### src/rtl/dac_wave_pkg.sv
// Shared types and reset constants for the dac_wave_gen square-wave code generator.
package dac_wave_pkg;

  localparam int CFG_DW    = 16;
  localparam int CFG_CNT_W = 32;

  localparam logic [CFG_CNT_W-1:0] DEF_HALF = 32'd5000;
  localparam logic [CFG_DW-1:0]    DEF_LO   = 16'h03FF;
  localparam logic [CFG_DW-1:0]    DEF_HI   = 16'h4000;

  typedef enum logic [1:0] {
    ST_IDLE = 2'd0,
    ST_LOW  = 2'd1,
    ST_HIGH = 2'd2
  } wave_state_e;

  typedef struct packed {
    logic [CFG_CNT_W-1:0] half;
    logic [CFG_DW-1:0]    lo;
    logic [CFG_DW-1:0]    hi;
    logic [CFG_DW-1:0]    step;
    logic                 swap_b;
  } wave_cfg_t;

endpackage

### src/rtl/dac_wave_gen_if.sv
// Config handshake and DAC code bus of dac_wave_gen; master drives config, slave is the generator.
interface dac_wave_gen_if #(
  parameter int DW    = 16,
  parameter int CNT_W = 32
);
  logic             run;
  logic             cfg_valid;
  logic             cfg_ready;
  logic [CNT_W-1:0] cfg_half;
  logic [DW-1:0]    cfg_lo;
  logic [DW-1:0]    cfg_hi;
  logic [DW-1:0]    cfg_step;
  logic             cfg_swap_b;
  logic [DW-1:0]    dac_a;
  logic [DW-1:0]    dac_b;
  logic             phase;
  logic             dac_upd;

  modport master (
    output run, cfg_valid, cfg_half, cfg_lo, cfg_hi, cfg_step, cfg_swap_b,
    input  cfg_ready, dac_a, dac_b, phase, dac_upd
  );

  modport slave (
    input  run, cfg_valid, cfg_half, cfg_lo, cfg_hi, cfg_step, cfg_swap_b,
    output cfg_ready, dac_a, dac_b, phase, dac_upd
  );
endinterface

### src/rtl/dac_slew_limiter.sv
// One DAC channel code register; with DAC_WAVE_SLEW_EN defined the per-clock step is bounded,
// otherwise the code follows its target directly and step is ignored.
module dac_slew_limiter #(
  parameter int            DW      = 16,
  parameter logic [DW-1:0] RST_VAL = '0
) (
  input  logic          clk,
  input  logic          rst_n,
  input  logic [DW-1:0] target,
  input  logic [DW-1:0] step,
  output logic [DW-1:0] code,
  output logic [DW-1:0] code_nxt
);

  logic [DW-1:0] code_p1;

`ifdef DAC_WAVE_SLEW_EN
  // Difference is taken one bit wider so the magnitude never wraps.
  function automatic logic [DW-1:0] slew_next(input logic [DW-1:0] cur,
                                               input logic [DW-1:0] tgt,
                                               input logic [DW-1:0] stp);
    logic signed [DW:0] diff;
    logic        [DW:0] mag;
    diff = $signed({1'b0, tgt}) - $signed({1'b0, cur});
    mag  = diff[DW] ? $unsigned(-diff) : $unsigned(diff);
    if (stp == '0 || mag <= {1'b0, stp}) return tgt;
    else if (diff[DW])                   return cur - stp;
    else                                 return cur + stp;
  endfunction

  assign code_nxt = slew_next(code_p1, target, step);
`else
  logic unused_step;
  assign unused_step = ^step;
  assign code_nxt    = target;
`endif

  always_ff @(posedge clk or negedge rst_n) begin
    if (!rst_n) code_p1 <= RST_VAL;
    else        code_p1 <= code_nxt;
  end

  assign code = code_p1;

endmodule

### src/rtl/dac_wave_gen.sv
// Two-channel programmable square-wave DAC code generator with boundary-aligned config updates.
// Optional slew limiting is built when DAC_WAVE_SLEW_EN is defined.
module dac_wave_gen
  import dac_wave_pkg::*;
#(
  parameter int               DW       = dac_wave_pkg::CFG_DW,
  parameter int               CNT_W    = dac_wave_pkg::CFG_CNT_W,
  parameter logic [CNT_W-1:0] DEF_HALF = dac_wave_pkg::DEF_HALF,
  parameter logic [DW-1:0]    DEF_LO   = dac_wave_pkg::DEF_LO,
  parameter logic [DW-1:0]    DEF_HI   = dac_wave_pkg::DEF_HI
) (
  input  logic           clk,
  input  logic           rst_n,
  dac_wave_gen_if.slave  bus
);

  wave_state_e      st, st_nxt;
  logic [CNT_W-1:0] cnt, cnt_nxt, half_m1;
  wave_cfg_t        act, act_nxt, pend;
  logic             ready_p1, phase_p1, upd_p1;
  logic             at_end, accept, apply;
  logic             lvl_hi;
  logic [DW-1:0]    tgt_a, tgt_b;
  logic [DW-1:0]    code_a, code_b, code_a_nxt, code_b_nxt;

  // A half-period of 0 behaves as 1.
  assign half_m1 = (act.half == '0) ? '0 : act.half - 1'b1;
  assign at_end  = (cnt == half_m1);
  assign accept  = bus.cfg_valid && ready_p1;
  // The slot drains in IDLE, on leaving LOW/HIGH, or at the HIGH->LOW boundary.
  assign apply   = !ready_p1 &&
                   (st == ST_IDLE || !bus.run || (st == ST_HIGH && at_end));

  always_comb begin
    st_nxt  = st;
    cnt_nxt = cnt;
    case (st)
      ST_IDLE: begin
        cnt_nxt = '0;
        if (bus.run) st_nxt = ST_LOW;
      end
      ST_LOW: begin
        if (!bus.run)    begin st_nxt = ST_IDLE; cnt_nxt = '0; end
        else if (at_end) begin st_nxt = ST_HIGH; cnt_nxt = '0; end
        else             cnt_nxt = cnt + 1'b1;
      end
      ST_HIGH: begin
        if (!bus.run)    begin st_nxt = ST_IDLE; cnt_nxt = '0; end
        else if (at_end) begin st_nxt = ST_LOW;  cnt_nxt = '0; end
        else             cnt_nxt = cnt + 1'b1;
      end
      default: begin
        st_nxt  = ST_IDLE;
        cnt_nxt = '0;
      end
    endcase
  end

  // Targets follow the next state and next config so codes move on the state edge.
  always_comb begin
    act_nxt = apply ? pend : act;
    lvl_hi  = (st_nxt == ST_HIGH);
    tgt_a   = lvl_hi ? act_nxt.hi : act_nxt.lo;
    tgt_b   = (lvl_hi ^ act_nxt.swap_b) ? act_nxt.hi : act_nxt.lo;
  end

  always_ff @(posedge clk or negedge rst_n) begin
    if (!rst_n) begin
      st       <= ST_IDLE;
      cnt      <= '0;
      act      <= '{half: DEF_HALF, lo: DEF_LO, hi: DEF_HI, step: '0, swap_b: 1'b0};
      ready_p1 <= 1'b1;
      phase_p1 <= 1'b0;
      upd_p1   <= 1'b0;
    end else begin
      st       <= st_nxt;
      cnt      <= cnt_nxt;
      act      <= act_nxt;
      phase_p1 <= (st_nxt == ST_HIGH);
      upd_p1   <= (code_a_nxt != code_a) || (code_b_nxt != code_b);
      if (accept)     ready_p1 <= 1'b0;
      else if (apply) ready_p1 <= 1'b1;
    end
  end

  // Pending payload is only meaningful while the slot is marked full.
  always_ff @(posedge clk) begin
    if (accept) begin
      pend <= '{half: bus.cfg_half, lo: bus.cfg_lo, hi: bus.cfg_hi,
                step: bus.cfg_step, swap_b: bus.cfg_swap_b};
    end
  end

  dac_slew_limiter #(.DW(DW), .RST_VAL(DEF_LO)) u_slew_a (
    .clk      (clk),
    .rst_n    (rst_n),
    .target   (tgt_a),
    .step     (act_nxt.step),
    .code     (code_a),
    .code_nxt (code_a_nxt)
  );

  dac_slew_limiter #(.DW(DW), .RST_VAL(DEF_LO)) u_slew_b (
    .clk      (clk),
    .rst_n    (rst_n),
    .target   (tgt_b),
    .step     (act_nxt.step),
    .code     (code_b),
    .code_nxt (code_b_nxt)
  );

  assign bus.cfg_ready = ready_p1;
  assign bus.dac_a     = code_a;
  assign bus.dac_b     = code_b;
  assign bus.phase     = phase_p1;
  assign bus.dac_upd   = upd_p1;

endmodule

### src/flat_wrapper.sv
// flat-port wrapper written by rule: the top's interface ports become plain ports
module dac_wave_gen_flat import dac_wave_pkg::*;
#(
  parameter int               DW       = dac_wave_pkg::CFG_DW,
  parameter int               CNT_W    = dac_wave_pkg::CFG_CNT_W,
  parameter logic [CNT_W-1:0] DEF_HALF = dac_wave_pkg::DEF_HALF,
  parameter logic [DW-1:0]    DEF_LO   = dac_wave_pkg::DEF_LO,
  parameter logic [DW-1:0]    DEF_HI   = dac_wave_pkg::DEF_HI
)
  (clk, rst_n, bus_run, bus_cfg_valid, bus_cfg_half, bus_cfg_lo, bus_cfg_hi, bus_cfg_step, bus_cfg_swap_b, bus_cfg_ready, bus_dac_a, bus_dac_b, bus_phase, bus_dac_upd);
  dac_wave_gen_if #(.DW(DW), .CNT_W(CNT_W)) bus_i ();
  input  logic clk;
  input  logic rst_n;
  input wire logic [$bits(bus_i.run)-1:0] bus_run;
  input wire logic [$bits(bus_i.cfg_valid)-1:0] bus_cfg_valid;
  input wire logic [$bits(bus_i.cfg_half)-1:0] bus_cfg_half;
  input wire logic [$bits(bus_i.cfg_lo)-1:0] bus_cfg_lo;
  input wire logic [$bits(bus_i.cfg_hi)-1:0] bus_cfg_hi;
  input wire logic [$bits(bus_i.cfg_step)-1:0] bus_cfg_step;
  input wire logic [$bits(bus_i.cfg_swap_b)-1:0] bus_cfg_swap_b;
  output wire logic [$bits(bus_i.cfg_ready)-1:0] bus_cfg_ready;
  output wire logic [$bits(bus_i.dac_a)-1:0] bus_dac_a;
  output wire logic [$bits(bus_i.dac_b)-1:0] bus_dac_b;
  output wire logic [$bits(bus_i.phase)-1:0] bus_phase;
  output wire logic [$bits(bus_i.dac_upd)-1:0] bus_dac_upd;
  assign bus_i.run = bus_run;
  assign bus_i.cfg_valid = bus_cfg_valid;
  assign bus_i.cfg_half = bus_cfg_half;
  assign bus_i.cfg_lo = bus_cfg_lo;
  assign bus_i.cfg_hi = bus_cfg_hi;
  assign bus_i.cfg_step = bus_cfg_step;
  assign bus_i.cfg_swap_b = bus_cfg_swap_b;
  assign bus_cfg_ready = bus_i.cfg_ready;
  assign bus_dac_a = bus_i.dac_a;
  assign bus_dac_b = bus_i.dac_b;
  assign bus_phase = bus_i.phase;
  assign bus_dac_upd = bus_i.dac_upd;
  dac_wave_gen #(.DW(DW), .CNT_W(CNT_W), .DEF_HALF(DEF_HALF), .DEF_LO(DEF_LO), .DEF_HI(DEF_HI)) u_core (.clk(clk), .rst_n(rst_n), .bus(bus_i));
endmodule
### config.mk
export PLATFORM = asap7
export DESIGN_NAME = dac_wave_gen_flat
export DESIGN_NICKNAME = d
export VERILOG_FILES = /design/src/rtl/dac_wave_pkg.sv /design/src/rtl/dac_wave_gen_if.sv /design/src/rtl/dac_slew_limiter.sv /design/src/rtl/dac_wave_gen.sv /design/src/flat_wrapper.sv
export SDC_FILE = /design/constraint.sdc
export NUM_CORES = 1
export LEC_CHECK = 0
export BUFFER_PORTS_ARGS = -buffer_cell BUFx3_ASAP7_75t_R
export CAP_MARGIN = 40
export CELL_PAD_IN_SITES_DETAIL_PLACEMENT = 0
export CELL_PAD_IN_SITES_GLOBAL_PLACEMENT = 2
export CORE_ASPECT_RATIO = 0.9
export CORE_MARGIN = 1.5
export CORE_UTILIZATION = 30
export CORNER = BC
export CTS_CLUSTER_DIAMETER = 30
export DETAILED_ROUTE_END_ITERATION = 10
export PLACE_DENSITY = 0.65
export RECOVER_POWER = 25
export SYNTH_ARGS = -nofsm -noshare
export SYNTH_HDL_FRONTEND = slang
export SYNTH_SLANG_ARGS = --single-unit
### constraint.sdc
# times in ps, capacitances in fF
create_clock -name clk -period 480 [get_ports clk]
set_clock_uncertainty 5 [all_clocks]
set_input_delay 24 -clock clk [delete_from_list [all_inputs] [get_ports clk]]
set_output_delay 24 -clock clk [all_outputs]
set_load 1 [all_outputs]
==> flow_summary.ini, run 1 <==
[setup_path]
crit_path_end_kind = register
worst-path-max-fanout = 6
crit_chain = BUFx3 -> AND4x1 -> AND4x2 -> BUFx6f -> AND5x1 -> OR4x1 -> OAI21x1 -> OR5x1 -> OR4x1 -> OR4x1 -> AO21x2 -> BUFx3 -> BUFx3 -> AOI211x1 -> BUFx3 -> OAI21x1 -> AO22x1 -> OR5x1 -> OR5x1 -> OR4x1
reg2regPathDepth = 20
arrival_ps = 562
path_depth = 20
cp-start-kind = register
required_ps = 529
path_buf_inv = 5
crit_family = simple AND/OR/NAND/NOR gates
worst-setup-path-type = reg2reg
slowest_stage = DFFASRHQNx1
cpPeakStageDelay_ps = 43

[power_and_ir_drop]
ir_drop_mv = 3.950
p_total_w = 0.003528
cellLeakagePower_nw = 133.8
pwr_density_cell_nw_per_um2 = 15530

[timing]
worst_pin_slew_ps = 302.7
fmax_ghz = 1.948
setup_viol = 1
rsz0062_at_grt = yes
setup_tns_ps = -33.24
hold_viol = 0
fin_crit_ps = 513.2
final_max_slew_viol_count = 0
finalCritPeriodShare_pct = 106.9
maxSlewHeadroom_pct = 5.421
fin_ws_ps = -33.24

[worst_hold_path]
min-delay-path-class = in2reg
whs_path_depth = 5

[clock_network]
cts_tree = done
clk_path_buf_depth = 2
clkLatencyLatePin_ps = 71
h-tree-depth = 4
cts_buffers = 17
clock-sinks = 198
clk_pin_slew_ps = 13
clock-root-buffer = BUFx8

[layout]
post-route-cell-area_um2 = 227.1
syn_to_final_growth_pct = 36.86
drive_gt1_share_pct = 44.86
n_antenna_cell = 0
nNetsFinal = 1909
final_util_pct = 41.47

[grt]
grt_pass1_wl_um = 6529
grt_start_max_net_pins = 90
grt_usage_pct = 7.322
first_global_vias = 12260
grt-ovfl-total = 0

[die]
rows = 82
start_util_pct = 30.30
coreArea_um2 = 547.6
ioPinCount = 120
die-area_um2 = 703.4
die_h_um = 25.31
die_w_um = 27.79

[synthesis]
synth_ff_type = DFFASRHQNx1
yosysSeqAreaShare_pct = 41.81
yosysUniqueCellTypes = 46
synthArstFlopShare_pct = 67.17
syn_avg_cell_area_um2 = 0.1409
syn_inst = 1178
syn_area_um2 = 165.9
ys_warn_count = 1
synth_seq_cells = 198

[placed_design]
gp_congestion = 0.5749
place_ws_ps = -31.80
dp_hpwl_um = 3247
portBuffers = 103
placed_area_um2 = 197.9

[drt]
drc = 0
firstDrtPassIters = 3
via_per_inst = 6.680
wire_per_inst_um = 2.129
drt_wl_total_um = 4261
drt_iter0_markers = 250
via_count = 13370
ant_nets = 0

[outcome]
violations = negative setup slack
status = complete, but fails checks

[flow_run]
cap_violations = 0
## synthesized netlist by cell type (2+ instances only)
cell         count  area share [%]
NOR2x1          62             3.3
OR2x2           23             1.2
INVx1           86             2.3
OA21x2          30             1.8
BUFx6f           2            0.18
XOR2x2          11             1.1
OAI21x1         24             1.7
OAI22x1          2            0.18
AO221x1          5            0.44
BUFx3           15            0.79
AOI221x1         3            0.37
OR5x1           11            0.77
OR3x1           45             2.4
OR4x1           20             1.2
NAND2x1         62             3.3
AO32x1           2            0.14
AND5x2           2            0.35
AOI211x1        15             1.6
AND3x1         118             6.2
OA211x2          8            0.56
AND4x1          32             2.0
AO31x2           6            0.84
NAND3x1         14             1.4
AO22x1           3            0.24
BUFx4f           5            0.35
AOI21x1         56             3.9
AND2x2          64             3.4
NOR3x1           9            0.87
AND5x1          15             1.1
BUFx2           62             2.7
OA221x2          2            0.28
XNOR2x2         43             4.2
DFFASRHQNx1    133              30
AO21x1         108             5.7
XNOR2x1          2            0.21
DFFHQNx1        65              11
AO211x2          4            0.56
## kinds of logic after synthesis
| kind of cell | Yosys count | synth area share [%] |
|---|---|---|
| other | 1 | 0.02636 |
| XOR/XNOR | 56 | 5.430 |
| AO/OA/AOI/OAI | 272 | 18.73 |
| flip-flops | 198 | 41.81 |
| AND/OR/NAND/NOR | 480 | 27.65 |
| buffers and inverters | 171 | 6.353 |
## where the power goes
part / internal, W / leakage [nW] / switching [W]
Sequential: 0.000944 / 25.4 / 0.000154
Clock: 0.000367 / 6.81 / 0.000281
Combinational: 0.00100 / 102 / 0.000782
## per-stage QoR
stage / hold slack (ps) / instances
5_1_grt: 2.003 / 2001
6_report: 3.993 / 2001
3_5_place_dp: 33.61 / 1696
4_1_cts: 0.07566 / 1992
3_3_place_gp: 33.50 / 1696
2_1_floorplan: -6.792 / 1310
## layout by cell type (no fill, tap or decap), types with 6 or more instances in the layout
cell type	instances
BUFx6f	25
OR3x1	44
AO31x2	6
NAND3x1	14
AOI211x1	15
OR2x2	23
AND2x2	63
DFFHQNx1	65
OA21x2	30
BUFx2	259
OAI21x1	24
BUFx3	295
BUFx16f	16
XOR2x2	11
NOR2x1	62
AO21x1	107
INVx1	86
AND3x1	116
TIEHIx1	133
OR4x1	20
DFFASRHQNx1	133
NOR3x1	9
AOI21x1	56
AND4x1	28
AND5x1	12
OR5x1	11
NAND2x1	60
OA211x2	8
XNOR2x2	43
## flip-flops by register name (all words and copies together) (netlist names)
name                  count
u_core.act               65
u_core.pend              65
u_core.cnt               32
u_core.u_slew_a.code     16
u_core.u_slew_b.code     16
u_core.bus.cfg_ready      1
u_core.bus.dac_upd        1
u_core.bus.phase          1
u_core.st                 1
## final timing paths
check                           slack [ps]            start                      end
min in group asynchronous               20            rst_n           u_core.cnt[20]
worst min register to register          34  u_core.pend[77]           u_core.act[77]
worst min-delay path                     4    bus_cfg_hi[7]          u_core.pend[24]
worst max-delay path                   -33   u_core.act[60]       u_core.bus.dac_upd
max in group asynchronous              227            rst_n  u_core.u_slew_b.code[6]
worst max register to register         -33   u_core.act[60]       u_core.bus.dac_upd
## tightest hold or removal path, delay by kind of cell
family,cells,cell delay [ps]
AOI/OAI and AO/OA,1,14
buffers and inverters,4,46
## cell type report
cell class              instances  area (µm²)
fillers                      2783       320.5
multi-input cells             808       86.90
flip-flops and latches        198       69.37
repair buffers                579       48.33
tie cells                     133       5.817
clock buffers                  19       5.715
well taps                     164       4.782
inverters                      87       3.849
clock inverters                13       2.333
## routing by layer
metal | wire length (µm) | share of wire, % | vias to the layer above | GRT usage, %
M7 | 0 | 0 | - | 0
M6 | 0 | 0 | 0 | 0
M5 | 118 | 2.8 | 2 | 2.123
M4 | 212 | 5.0 | 102 | 1.397
M3 | 1961 | 46 | 469 | 13.75
M2 | 1969 | 46 | 7551 | 18.60
M1 | - | - | 5243 | -
## repair_timing
item                       4_1_cts  5_1_grt
pin swaps                       15        7
hold buffers                   248        7
hold endpoints to repair       140       23
cloned                           1        0
gates resized for setup         19        2
setup endpoints to repair        1        1
setup buffers                   15        1
Power figures use the tool's default switching activity.
==> run 2: changes to the inputs <==
--- a/config.mk
+++ b/config.mk
@@ -16,7 +16,7 @@
 export CTS_CLUSTER_DIAMETER = 30
 export DETAILED_ROUTE_END_ITERATION = 10
 export PLACE_DENSITY = 0.65
-export RECOVER_POWER = 25
+export RECOVER_POWER = 100
 export SYNTH_ARGS = -nofsm -noshare
 export SYNTH_HDL_FRONTEND = slang
 export SYNTH_SLANG_ARGS = --single-unit
==> flow_summary.ini, run 2 (same netlist as run 1, synthesis figures left out) <==
[setup_path]
required_ps = 529
worst-setup-path-type = reg2reg
crit_path_end_kind = register
arrival_ps = 562
cp-start-kind = register
worst-path-max-fanout = 6

[die]
start_util_pct = 30.30
die_h_um = 25.31
rows = 82
ioPinCount = 120
die-area_um2 = 703.4
die_w_um = 27.79
coreArea_um2 = 547.6

[timing]
final_max_slew_viol_count = 0
rsz0062_at_grt = yes
finalCritPeriodShare_pct = 106.9
worst_pin_slew_ps = 306.8
maxSlewHeadroom_pct = 4.116
hold_viol = 0
setup_viol = 1
fin_crit_ps = 513.3
hold-worst-slack_ps = 4.490
fin_ws_ps = -33.30
fmax_ghz = 1.948
setup_tns_ps = -33.30

[grt]
use_m3_pct = 13.75
grt_pass1_wl_um = 6529
grt_usage_pct = 7.322
first_global_vias = 12260
busiest_layer = M2
m2_usage_pct = 18.60
grt_start_max_net_pins = 90
grt-ovfl-total = 0
use_m4_pct = 1.397

[flow_run]
cap_violations = 0

[placed_design]
portBuffers = 103
dp_hpwl_um = 3247
gp_congestion = 0.5749
place_inst = 1696
place_ws_ps = -31.80

[clock_network]
clkLatencyLatePin_ps = 70
h-tree-depth = 4
clk_pin_slew_ps = 13
cts_buffers = 17
clk_path_buf_depth = 2
clock-root-buffer = BUFx8
clock-sinks = 198
cts_tree = done

[layout]
nNetsFinal = 1909
instances_no_fill = 2001
layout_commonest_cell = BUFx2
top_regs = u_core.act: 65 flops, u_core.pend: 65 flops, u_core.cnt: 32 flops
n_antenna_cell = 0
syn_to_final_growth_pct = 36.36
final_cell_mix = 308 x BUFx2, 247 x BUFx3, 133 x DFFASRHQNx1, 133 x TIEHIx1, 116 x AND3x1
drive_gt1_share_pct = 44.86

[power_and_ir_drop]
pwr_density_cell_nw_per_um2 = 15470
p_clk_share_pct = 18.5
switching_power_w = 0.001214
internal_power_w = 0.002287
ir_drop_mv = 3.941
p_comb_share_pct = 50.1
netSwitchingFraction_pct = 34.67
seqPwrFrac_pct = 31.4
cellLeakagePower_nw = 132.4

[drt]
via_per_inst = 6.670
drt_iter0_markers = 247
wl_m3_um = 1969
drt_wl_total_um = 4263
wire_per_inst_um = 2.130
firstDrtPassIters = 4
wl_m4_um = 213
drc = 0
ant_nets = 0
via_count = 13350
wl_m2_um = 1967

[worst_hold_path]
min-delay-path-class = in2reg

[outcome]
status = complete, but fails checks
violations = negative setup slack
==> run 2: timing repair <==
action                                 in CTS  in global routing
setup buffers                              15                  1
gates resized for setup                    19                  2
hold buffers                              248                  7
cloned                                      1                  0
pin swaps                                  15                  7
endpoints found under the hold margin     140                 23
setup endpoints to repair                   1                  1
==> run 2: cell type report <==
class | count | area (µm²)
repair buffers | 579 | 47.56
tie cells | 133 | 5.817
clock inverters | 13 | 2.333
multi-input cells | 808 | 86.84
inverters | 87 | 3.849
flip-flops and latches | 198 | 69.37
well taps | 164 | 4.782
fillers | 2809 | 321.3
clock buffers | 19 | 5.715
==> run 2: power groups by stage <==
| stage | Combinational [W] | Clock [W] | Sequential [W] |
|---|---|---|---|
| final | 0.00175 | 0.000649 | 0.00110 |
| after global routing | 0.00183 | 0.000683 | 0.00111 |
| after CTS | 0.00178 | 0.000661 | 0.00110 |
| after detailed placement | 0.00165 | 0 | 0.00112 |
| after global placement | 0.00166 | 0 | 0.00111 |
| after floorplan | 0.00117 | 0 | 0.00112 |
==> run 2: final timing paths <==
path	start	to	slack, ps	cells past startpoint
min in group asynchronous	rst_n	u_core.cnt[20]	19	6
worst max-delay path	u_core.act[60]	u_core.bus.dac_upd	-33	20
max in group asynchronous	rst_n	u_core.u_slew_b.code[6]	223	7
worst max register to register	u_core.act[60]	u_core.bus.dac_upd	-33	20
worst min register to register	u_core.act[28]	u_core.act[28]	35	1
worst min-delay path	bus_cfg_hi[7]	u_core.pend[24]	4	5
==> run 2: worst max-delay path, cell delays in order (launching register included) <==
cell	delay, ps
DFFASRHQNx1	43
BUFx3	18
AND4x1	27
AND4x2	31
BUFx6f	15
AND5x1	34
OR4x1	18
OAI21x1	9
OR5x1	32
OR4x1	31
OR4x1	28
AO21x2	21
BUFx3	19
BUFx3	16
AOI211x1	13
BUFx3	17
OAI21x1	6
AO22x1	21
OR5x1	37
OR5x1	28
OR4x1	26
==> run 2: per-stage QoR <==
| stage | instance area (µm²) | utilization, % | power (W) |
|---|---|---|---|
| 3_5_place_dp | 197.9 | 36.14 | 0.002770 |
| 4_1_cts | 226.5 | 41.36 | 0.003543 |
| 2_1_floorplan | 172.6 | - | 0.002283 |
| 3_3_place_gp | 197.9 | 36.14 | 0.002772 |
| 5_1_grt | 226.3 | 41.32 | 0.003629 |
| 6_report | 226.3 | 41.32 | 0.003501 |
==> run 2: metal layers <==
metal / up-vias / share of wire (%)
M1: 5243 / -
M2: 7536 / 46
M3: 466 / 46
M4: 99 / 5.0
M5: 2 / 2.7
M6: 0 / 0
M7: - / 0
==> run 3: changes to the inputs <==
--- a/config.mk
+++ b/config.mk
@@ -5,7 +5,6 @@
 export SDC_FILE = /design/constraint.sdc
 export NUM_CORES = 1
 export LEC_CHECK = 0
-export BUFFER_PORTS_ARGS = -buffer_cell BUFx3_ASAP7_75t_R
 export CAP_MARGIN = 40
 export CELL_PAD_IN_SITES_DETAIL_PLACEMENT = 0
 export CELL_PAD_IN_SITES_GLOBAL_PLACEMENT = 2
@@ -13,9 +12,12 @@
 export CORE_MARGIN = 1.5
 export CORE_UTILIZATION = 30
 export CORNER = BC
+export CTS_BUF_LIST = BUFx16f_ASAP7_75t_R
 export CTS_CLUSTER_DIAMETER = 30
 export DETAILED_ROUTE_END_ITERATION = 10
-export PLACE_DENSITY = 0.65
+export DONT_BUFFER_PORTS = 1
+export MAX_ROUTING_LAYER = M5
+export PLACE_DENSITY = 0.62
 export RECOVER_POWER = 100
 export SYNTH_ARGS = -nofsm -noshare
 export SYNTH_HDL_FRONTEND = slang
==> flow_summary.ini, run 3 (same netlist as run 1, synthesis figures left out) <==
[die]
ioPinCount = 120
start_util_pct = 30.30
coreArea_um2 = 547.6
die-area_um2 = 703.4
rows = 82
die_w_um = 27.79
die_h_um = 25.31

[clock_network]
clkLatencyLatePin_ps = 58
cts_tree = done
clk_path_buf_depth = 2
clock-root-buffer = BUFx16f
h-tree-depth = 4
clock-sinks = 198
cts_buffers = 17
clk_pin_slew_ps = 12

[layout]
final_util_pct = 39.86
nNetsFinal = 1805
n_fill_cell = 2712
post-route-cell-area_um2 = 218.2
top_regs = u_core.act: 65 flops, u_core.pend: 65 flops, u_core.cnt: 32 flops
drive_gt1_share_pct = 41.43
n_antenna_cell = 0
final_cell_mix = 259 x BUFx2, 185 x BUFx3, 133 x DFFASRHQNx1, 133 x TIEHIx1, 117 x AND3x1
layout_commonest_cell = BUFx2
syn_to_final_growth_pct = 31.53

[setup_path]
worst-setup-path-type = reg2reg
worst-path-max-fanout = 5
r2r_slack_ps = -31
reg2regPathDepth = 18
cp-start-kind = register
required_ps = 518
crit_path_end_kind = register
arrival_ps = 549

[grt]
grt_usage_pct = 9.789
grt_pass1_wl_um = 6646
grt-ovfl-total = 0
first_global_vias = 11910
grt_start_max_net_pins = 102

[placed_design]
placed_area_um2 = 189.8
portBuffers = 0
gp_congestion = 0.6585
dp_hpwl_um = 3252

[timing]
final_max_slew_viol_count = 102
maxSlewHeadroom_pct = -20.02
fmax_ghz = 1.956
finalCritPeriodShare_pct = 106.5
worst_pin_slew_ps = 384.1
setup_tns_ps = -31.32
hold_viol = 0
fin_ws_ps = -31.32
setup_viol = 1
rsz0062_at_grt = yes
fin_crit_ps = 511.3

[drt]
via_per_inst = 6.840
drt_iter0_markers = 286
via_count = 12980
drt_wl_total_um = 4363
drc = 0
firstDrtPassIters = 4
wire_per_inst_um = 2.300
ant_nets = 0

[worst_hold_path]
min-delay-path-class = in2reg
whs_path_depth = 4

[outcome]
violations = max-capacitance violations, max-slew violations, negative setup slack
status = complete, but fails checks

[flow_run]
cap_violations = 1

[power_and_ir_drop]
p_clk_share_pct = 18.9
netSwitchingFraction_pct = 34.99
seqPwrFrac_pct = 31.9
pwr_density_cell_nw_per_um2 = 15800
p_comb_share_pct = 49.2
internal_power_w = 0.002242
ir_drop_mv = 5.207
cellLeakagePower_nw = 127.9
switching_power_w = 0.001206
p_total_w = 0.003448
==> run 3: layout make-up <==
class | instances | area (µm²) | area share [%]
tap | 164 | 4.782 | 2.191
clock buffer | 18 | 5.774 | 2.645
clock inverter | 14 | 2.391 | 1.096
multi-input combinational | 808 | 86.62 | 39.69
inverter | 87 | 3.849 | 1.764
sequential | 198 | 69.37 | 31.79
timing repair buffer | 475 | 39.64 | 18.16
tie | 133 | 5.817 | 2.666
==> run 3: path summary, 6_finish.rpt <==
kind / from / end
setup / recovery: u_core.act[59] / u_core.bus.dac_upd
hold / removal: bus_cfg_lo[0] / u_core.pend[33]
setup reg to reg: u_core.act[59] / u_core.bus.dac_upd
hold reg to reg: u_core.act[28] / u_core.act[28]
max in group asynchronous: rst_n / u_core.act[52]
min in group asynchronous: rst_n / u_core.act[33]
==> run 3: metal layers <==
layer / routed length (µm) / vias to the layer above / GRT usage (%)
M1: - / 5035 / -
M2: 2020 / 7357 / 19.34
M3: 2007 / 486 / 13.88
M4: 224 / 98 / 1.633
M5: 111 / 0 / 2.010
M6: 0 / 0 / -
M7: 0 / - / -
==> run 3: critical path, stage by stage (launching register included) <==
cell         delay (ps)
DFFASRHQNx1          43
BUFx3                18
AND4x1               27
AND4x2               30
BUFx4f               17
XNOR2x2              26
OA221x2              16
AND5x1               32
NAND3x1               9
OR5x1                36
OR4x1                28
AO21x2               23
BUFx6f               17
OA211x2              29
OA21x2               18
OR4x1                26
OR5x1                36
OR5x1                29
OR4x1                27
==> run 3: through the flow <==
step	hold slack [ps]	cells	setup WS, ps
final	6.901	1897	-31.32
after global routing	4.874	1897	-40.06
after CTS	1.035	1889	-27.78
after detailed placement	16.00	1600	-30.75
after global placement	16.07	1600	-27.68
after floorplan	-6.792	1310	-33.72
==> run 3: power groups by stage <==
stage	clock network, W	registers (W)	logic, W
after floorplan	0	0.00112	0.00117
after global placement	0	0.00112	0.00156
after detailed placement	0	0.00112	0.00156
after CTS	0.000662	0.00110	0.00169
after global routing	0.000682	0.00111	0.00178
final	0.000650	0.00110	0.00170
==> run 3: timing repair <==
item	4_1_cts	5_1_grt
gates cloned	0	1
pin swaps	8	9
setup endpoints to repair	1	1
endpoints found under the hold margin	168	0
hold buffers	256	0
setup buffers	1	7
